### config.mk
export PLATFORM = ihp-sg13g2
export DESIGN_NAME = fp_mult_result_fifo
export DESIGN_NICKNAME = d
export VERILOG_FILES = /design/src/rtl/fp_mult_result_fifo.sv
export SDC_FILE = /design/constraint.sdc
export NUM_CORES = 1
export LEC_CHECK = 0
export BUFFER_PORTS_ARGS = -buffer_cell sg13g2_buf_2
export CORE_MARGIN = 22
export CORE_UTILIZATION = 45
export CTS_BUF_LIST = sg13g2_buf_8
export CTS_CLUSTER_DIAMETER = 200
export DETAILED_ROUTE_END_ITERATION = 16
export HOLD_SLACK_MARGIN = 0.05
export PLACE_DENSITY = 0.66
export SETUP_SLACK_MARGIN = 0.3
export SYNTH_ARGS = -nofsm -noshare
export SYNTH_HDL_FRONTEND = slang
export SYNTH_SLANG_ARGS = --single-unit
### constraint.sdc
create_clock -name clk -period 2.33 [get_ports clk]
set_input_delay 0.1165 -clock clk [delete_from_list [all_inputs] [get_ports clk]]
set_output_delay 0.1165 -clock clk [all_outputs]
set_load 0.03 [all_outputs]
### src/rtl/fp_mult_result_fifo.sv
// Result buffer behind the pipelined FP multiplier.
// Holds z/status pairs until the consumer takes them, hands out issue credits
// so every launched operation has a reserved slot, and keeps sticky exception
// flags, a saturating result count and sticky protocol-error bits.
module fp_mult_result_fifo #(
  parameter int DEPTH = 4,
  parameter int CNT_W = 16
) (
  input  logic             clk,
  input  logic             rst,
  input  logic             issue,
  output logic             issue_ok,
  input  logic             in_valid,
  input  logic [31:0]      in_z,
  input  logic [7:0]       in_status,
  output logic             out_valid,
  input  logic             out_ready,
  output logic [31:0]      out_z,
  output logic [7:0]       out_status,
  output logic [7:0]       sticky,
  input  logic             clear_sticky,
  output logic [CNT_W-1:0] result_cnt,
  output logic [2:0]       err
);

  localparam int AW = $clog2(DEPTH);

  localparam logic [AW:0]      DEPTH_C  = (AW+1)'(DEPTH);
  localparam logic [AW:0]      OCC_ONE  = (AW+1)'(1);
  localparam logic [AW:0]      OCC_MAX  = {(AW+1){1'b1}};
  localparam logic [AW-1:0]    PTR_ONE  = AW'(1);
  localparam logic [CNT_W-1:0] CNT_ONE  = CNT_W'(1);
  localparam logic [CNT_W-1:0] CNT_MAX  = {CNT_W{1'b1}};

  // Storage: {z, status} per entry. Read is asynchronous so the head is
  // visible the cycle after it was written, with no extra output register.
  logic [39:0] mem_q [DEPTH];

  logic [AW-1:0]    wptr_q, wptr_d;
  logic [AW-1:0]    rptr_q, rptr_d;
  logic [AW:0]      count_q, count_d;
  logic [AW:0]      inflight_q, inflight_d;
  logic [7:0]       sticky_q, sticky_d;
  logic [CNT_W-1:0] cnt_q, cnt_d;
  logic [2:0]       err_q, err_d;

  logic            full;
  logic            push;
  logic            pop;
  logic            dropped;
  logic            spurious;
  logic            overrun;
  logic [AW+1:0]   reserved;

  // Handshake decode and next-state computation for every register.
  always_comb begin
    full      = (count_q == DEPTH_C);
    out_valid = (count_q != '0);
    pop       = out_valid && out_ready;
    // A full FIFO can still accept when the head leaves in the same cycle.
    push      = in_valid && (!full || pop);
    dropped   = in_valid && full && !pop;
    spurious  = in_valid && !issue && (inflight_q == '0);

    // Credits count both stored entries and results still inside the
    // multiplier; only registered state feeds this.
    reserved  = {1'b0, count_q} + {1'b0, inflight_q};
    issue_ok  = (reserved < {1'b0, DEPTH_C});
    overrun   = issue && !issue_ok;

    wptr_d = push ? (wptr_q + PTR_ONE) : wptr_q;
    rptr_d = pop  ? (rptr_q + PTR_ONE) : rptr_q;

    count_d = count_q;
    if (push && !pop) begin
      count_d = count_q + OCC_ONE;
    end else if (pop && !push) begin
      count_d = count_q - OCC_ONE;
    end

    // Overrun issues keep counting; hold at the top rather than wrapping.
    inflight_d = inflight_q;
    if (issue && !in_valid) begin
      if (inflight_q != OCC_MAX) begin
        inflight_d = inflight_q + OCC_ONE;
      end
    end else if (in_valid && !issue && (inflight_q != '0)) begin
      inflight_d = inflight_q - OCC_ONE;
    end

    // Clearing wins over a coinciding push or error event.
    if (clear_sticky) begin
      sticky_d = '0;
      cnt_d    = '0;
      err_d    = '0;
    end else begin
      sticky_d = push ? (sticky_q | in_status) : sticky_q;
      cnt_d    = (push && (cnt_q != CNT_MAX)) ? (cnt_q + CNT_ONE) : cnt_q;
      err_d    = err_q | {spurious, dropped, overrun};
    end

    {out_z, out_status} = mem_q[rptr_q];
    sticky     = sticky_q;
    result_cnt = cnt_q;
    err        = err_q;
  end

  // Control and status registers with synchronous reset.
  always_ff @(posedge clk) begin
    if (rst) begin
      wptr_q     <= '0;
      rptr_q     <= '0;
      count_q    <= '0;
      inflight_q <= '0;
      sticky_q   <= '0;
      cnt_q      <= '0;
      err_q      <= '0;
    end else begin
      wptr_q     <= wptr_d;
      rptr_q     <= rptr_d;
      count_q    <= count_d;
      inflight_q <= inflight_d;
      sticky_q   <= sticky_d;
      cnt_q      <= cnt_d;
      err_q      <= err_d;
    end
  end

  // Entry write; the array carries no reset so it maps onto RAM.
  always_ff @(posedge clk) begin
    if (push && !rst) begin
      mem_q[wptr_q] <= {in_z, in_status};
    end
  end

endmodule

==> results of run 1 <==
==> synthesized netlist by cell type, types with 4 or more instances <==
master / instances
nand4_1: 5
mux4_1: 40
o21ai_1: 13
nand2_1: 9
buf_8: 12
and2_1: 5
mux2_2: 80
nor2_1: 26
nor3_1: 10
nor2b_1: 7
nand3b_1: 4
a21oi_1: 34
or3_1: 4
nor4_1: 4
buf_4: 11
dfrbpq_1: 199
nand3_1: 11
inv_1: 14
buf_1: 24
mux2_1: 85
a21o_1: 7
==> stage by stage <==
step | utilization (%) | hold slack [ns]
after floorplan | - | 0.236
after global placement | 52.1 | 0.271
after detailed placement | 52.1 | 0.278
after CTS | 57.3 | 0.101
after global routing | 57.3 | 0.137
final | 57.3 | 0.123
==> metal layers <==
metal	global-route usage (%)	vias up	share of wire, %
Metal1	-	3135	-
Metal2	16.3	2500	52
Metal3	11.4	43	47
Metal4	0	4	0.41
Metal5	0	-	0.047
==> what timing repair did <==
action | in CTS | in global routing
setup endpoints to repair | 0 | 0
hold endpoints to repair | 162 | 0
hold buffers | 42 | 0
==> final cells by class <==
type | instances | area (um2)
tie cells | 199 | 1440
clock buffers | 49 | 1160
flip-flops and latches | 199 | 9750
multi-input cells | 368 | 6270
fillers | 1857 | 15500
inverters | 14 | 76.2
clock inverters | 7 | 38.1
repair buffers | 210 | 2120
==> worst max-delay path, cell delays in order (launching register included) <==
cell and delay, ns:
dfrbpq_1 0.27, buf_1 0.25, buf_1 0.33, mux4_1 0.32, buf_2 0.12
==> state kept, by name, indices dropped and copies added, names as in the netlist, named ones only <==
register	count
result_cnt	16
rptr_q	2
inflight_q	3
count_q	3
mem_q	160
wptr_q	2
err	3
sticky	8
==> final timing paths <==
check                                              from                endpoint  depth (start not counted)
worst max-delay path                               flop               out_z[15]                          4
worst max register to register  count_q[2]$_SDFFE_PP0P_  mem_q[1][26]$_DFFE_PP_                          6
worst min-delay path                          out_ready  rptr_q[1]$_SDFFE_PP0P_                          4
worst min register to register   sticky[7]$_SDFFE_PP0P_  sticky[7]$_SDFFE_PP0P_                          2
==> kinds of logic after synthesis <==
group / after synthesis / synth area share (%)
AOI/OAI and AO/OA: 58 / 3.41
muxes: 205 / 27.9
buffers and inverters: 62 / 4.20
and+or+nand+nor: 101 / 5.86
DFF: 199 / 58.3
other: 1 / 0.0434
xor gates and xnor gates: 4 / 0.347
==> report_power, final <==
part | total, mW | internal, mW | switching, mW
clock | 2.48 | 1.55 | 0.928
combinational | 1.33 | 0.796 | 0.531
sequential | 5.90 | 5.64 | 0.261
==> results.tsv, run 1 <==
metric	value	unit
clk_path_buf_depth	3	
cts_sinks	199	
drc	0	
numCtsBuffers	49	
synth.avg_cell_area	26.6	um2
critPathCaptureType	output port	
total_power	9.71	mW
port_buffers	114	
hold_violations	0	
hold_class	in -> reg	
violations	max-fanout violations	
leakage	1110	nW
start_util	46.0	%
setup_viol	0	
postPlaceCellArea	19000	um2
metal4_length	113	um
final_cell_mix	dfrbpq_1, tiehi, buf_2	
synth_area_leader_cell	dfrbpq_1	
clock-root-buffer	buf_8	
dr_wl_metal3	13200	um
antenna_found_initial	0	
ys_warn_count	1	
fin_setup_tns	0	ns
via_per_inst	5.43	
tritoncts	done	
cap_viol_max_count	0	
synth_area	16700	um2
dp_slack	0.636	ns
worst_pin_slew	0.391	ns
area_delta_synth_final	24.6	%
p_per_area	466	nW/um2
cts_max_level	5	
rsz0062_at_grt	false	
grt_pass1_vias	6400	
ctsResizeCount	0	
finalWorstSetupSlack	0.617	ns
nWellTaps	0	
skew	0.00627	ns
slew_headroom	84.4	%
finalWirelength	27800	um
cp_data_arrival_time	1.60	ns
die-width	237	um
clk_latency	0.30	ns
yosysTopAreaCellShare	58.3	%
status	finished, violations left	
synth.area.top_cells	dfrbpq_1, mux2_2, mux2_1	
synth_cell_types	34	
diodes	0	
ys_ff_latch	199	
drive_gt1_share	24.1	%
ir_worst_vdd	0.00773	V
cp.required	2.21	ns
slew_violations	0	
grt_overflow_total	0	
gp_congestion	0.510	
top_level_ports	115	
reg2reg_slack	0.66	ns
core-area	36400	um2
post-route-period-util	73.5	%
die_area	56100	um2
first_pass_iters	4	
synthFlopType	dfrbpq_1	
grtUsageTotal	6.80	%
cp-start-kind	flop	
synthCells	630	
fanout_violations	1	
dp_hpwl	21100	um
finalCriticalPeriod	1.71	ns
final_antenna_net_count	0	
drtIter0Drc	197	
wl_metal2	14600	um
cts_setup_buffers	0	
grt_max_degree	17	
design_area	20900	um2
post_drt_wl_per_cell	26.6	um
grt_pass1_wl	43900	um
crit_fanout	6	
clk_pin_slew	0.03	ns
fin_cells	1046	
dpl.cell_count	948	
nets	1087	
dieHeight	237	um
vias	5682	
path_class	reg -> out	
yosysSeqAreaShare	58.3	%
num_rows	50	
max_freq	584	MHz
Note: power is estimated with default switching activity, not from simulation.
==> run 2: changes to the inputs <==
- PLACE_DENSITY: 0.66 -> 0.69
- clock period: 2.33 -> 1.5 ns (I/O delays scaled with it)
==> run 2 against run 1 <==
  * Critical endpoint is now out_z[4]
  * Sequential cell count did not move
  * Total power rose by 58%
  * Global-route usage rose by 0.073 points
  * The flow still finishes with violations (max-fanout violations)
==> results.tsv, run 2 (synthesized netlist as in run 1, its figures left out) <==
metric	value	unit	change
clk_pin_slew	0.03	ns	about the same
via_per_inst	5.40		-0.50%
die-width	237	um	unchanged
final_cell_mix	tiehi, dfrbpq_1, buf_2		
dieHeight	237	um	unchanged
largest_reg_flops	160		unchanged
skew	0.00846	ns	+0.00219 ns
hold_start	out_ready		
hold_class	in -> reg		
setup_viol	0		unchanged
clock-root-buffer	buf_8		
cp-start-kind	flop		
antenna_found_initial	0		unchanged
leakage	1080	nW	-3.3%
fin_setup_tns	0	ns	unchanged
worstReg2RegStart	count_q[2]$_SDFFE_PP0P_		
p_per_area	691	nW/um2	+48%
slew_violations	0		unchanged
critPathCaptureType	output port		
worst_pin_slew	0.248	ns	-0.143 ns
tritoncts	done		
num_rows	50		unchanged
holdWs	0.0928	ns	-0.0302 ns
metal4_length	105	um	-7.1%
core-area	36400	um2	unchanged
final_antenna_net_count	0		unchanged
slew_headroom	90.1	%	+5.7 points
nWellTaps	0		unchanged
fanout_violations	1		unchanged
fin_cells	1084		+3.6%
port_buffers	114		unchanged
total_power	15.3	mW	+58%
cp.required	1.42	ns	-0.79 ns
dp_hpwl	20700	um	-1.8%
design_area	22200	um2	+6.5%
top_level_ports	115		unchanged
path_class	reg -> out		
postPlaceCellArea	19200	um2	+1.1%
nets	1125		+3.5%
post-route-period-util	78.8	%	
regMostFlops	mem_q		
drive_gt1_share	30.2	%	+6.1 points
gp_congestion	0.514		+0.86%
status	finished, violations left		
cts_sinks	199		unchanged
cts_max_level	5		unchanged
dp_slack	0.155	ns	-0.480 ns
diodes	0		unchanged
grt_overflow_total	0		unchanged
grt_pass1_wl	44600	um	+1.6%
grt_pass1_vias	6669		+4.2%
final_common_cell	tiehi		
vias	5859		+3.1%
first_pass_iters	4		unchanged
numCtsBuffers	49		unchanged
grtUsageTotal	6.87	%	+0.073 points
die_area	56100	um2	unchanged
finalWirelength	28600	um	+2.7%
finalWorstSetupSlack	0.317	ns	-0.299 ns
grt_max_degree	17		unchanged
final_util	61.1	%	+3.7 points
cap_viol_max_count	0		unchanged
cp_data_arrival_time	1.11	ns	-0.49 ns
crit_fanout	3		-3
wl_metal2	15500	um	+6.6%
clk_latency	0.31	ns	about the same
ir_worst_vdd	0.0103	V	+33%
violations	max-fanout violations		
hold_violations	0		unchanged
drc	0		unchanged
dpl.cell_count	963		+1.6%
clk_path_buf_depth	3		unchanged
finalCriticalPeriod	1.18	ns	
area_delta_synth_final	32.8	%	
dr_wl_metal3	13000	um	-1.4%
post_drt_wl_per_cell	26.4	um	-0.89%
drtIter0Drc	180		-8.6%
rsz0062_at_grt	true		
max_freq	846	MHz	
start_util	46.0	%	unchanged
==> run 2: cell count changes in the layout (fill, tap and decap cells not counted), sizes merged <==
| cell | previous run | this run |
|---|---|---|
| buf | 217 | 253 |
| dlygate4sd3 | 42 | 44 |
==> run 2: path summary, 6_finish.rpt <==
| kind | endpoint | slack (ns) | cells after the start |
|---|---|---|---|
| setup / recovery | out_z[4] | 0.32 | 4 |
| hold / removal | rptr_q[1]$_SDFFE_PP0P_ | 0.09 | 4 |
| setup reg to reg | mem_q[3][7]$_DFFE_PP_ | 0.32 | 7 |
| hold reg to reg | sticky[5]$_SDFFE_PP0P_ | 0.28 | 2 |
==> run 2: metal layers <==
| metal | up-vias | global-route usage (%) | share of wire (%) |
|---|---|---|---|
| Metal1 | 3209 | - | - |
| Metal2 | 2615 | 16.6 | 54 |
| Metal3 | 35 | 11.4 | 45 |
| Metal4 | 0 | 0 | 0.37 |
| Metal5 | - | 0 | 0 |
==> run 2: critical path, stage by stage, from the launching register on <==
cell and delay [ns]:
dfrbpq_2 0.22, buf_8 0.10, buf_1 0.12, mux4_1 0.24, buf_2 0.13
==> run 2: power breakdown <==
group,internal (mW),switching (mW)
Combinational,1.42,0.854
Clock,2.41,1.48
Sequential,8.76,0.410
Total,12.6,2.75
==> run 2: final cells by class <==
class / instances / area (um2)
Multi-Input combinational cell: 368 / 6310
Sequential cell: 199 / 9760
Clock buffer: 49 / 1160
Fill cell: 1722 / 14200
Clock inverter: 7 / 38.1
Timing Repair Buffer: 248 / 3420
Inverter: 14 / 76.2
Tie cell: 199 / 1440
==> run 2: what timing repair did <==
action	4_1_cts	5_1_grt
setup endpoints to repair	201	202
gates resized for setup	66	67
hold buffers	44	0
setup buffers	11	10
endpoints found under the hold margin	177	0
pin swaps	5	6
gates cloned	0	0
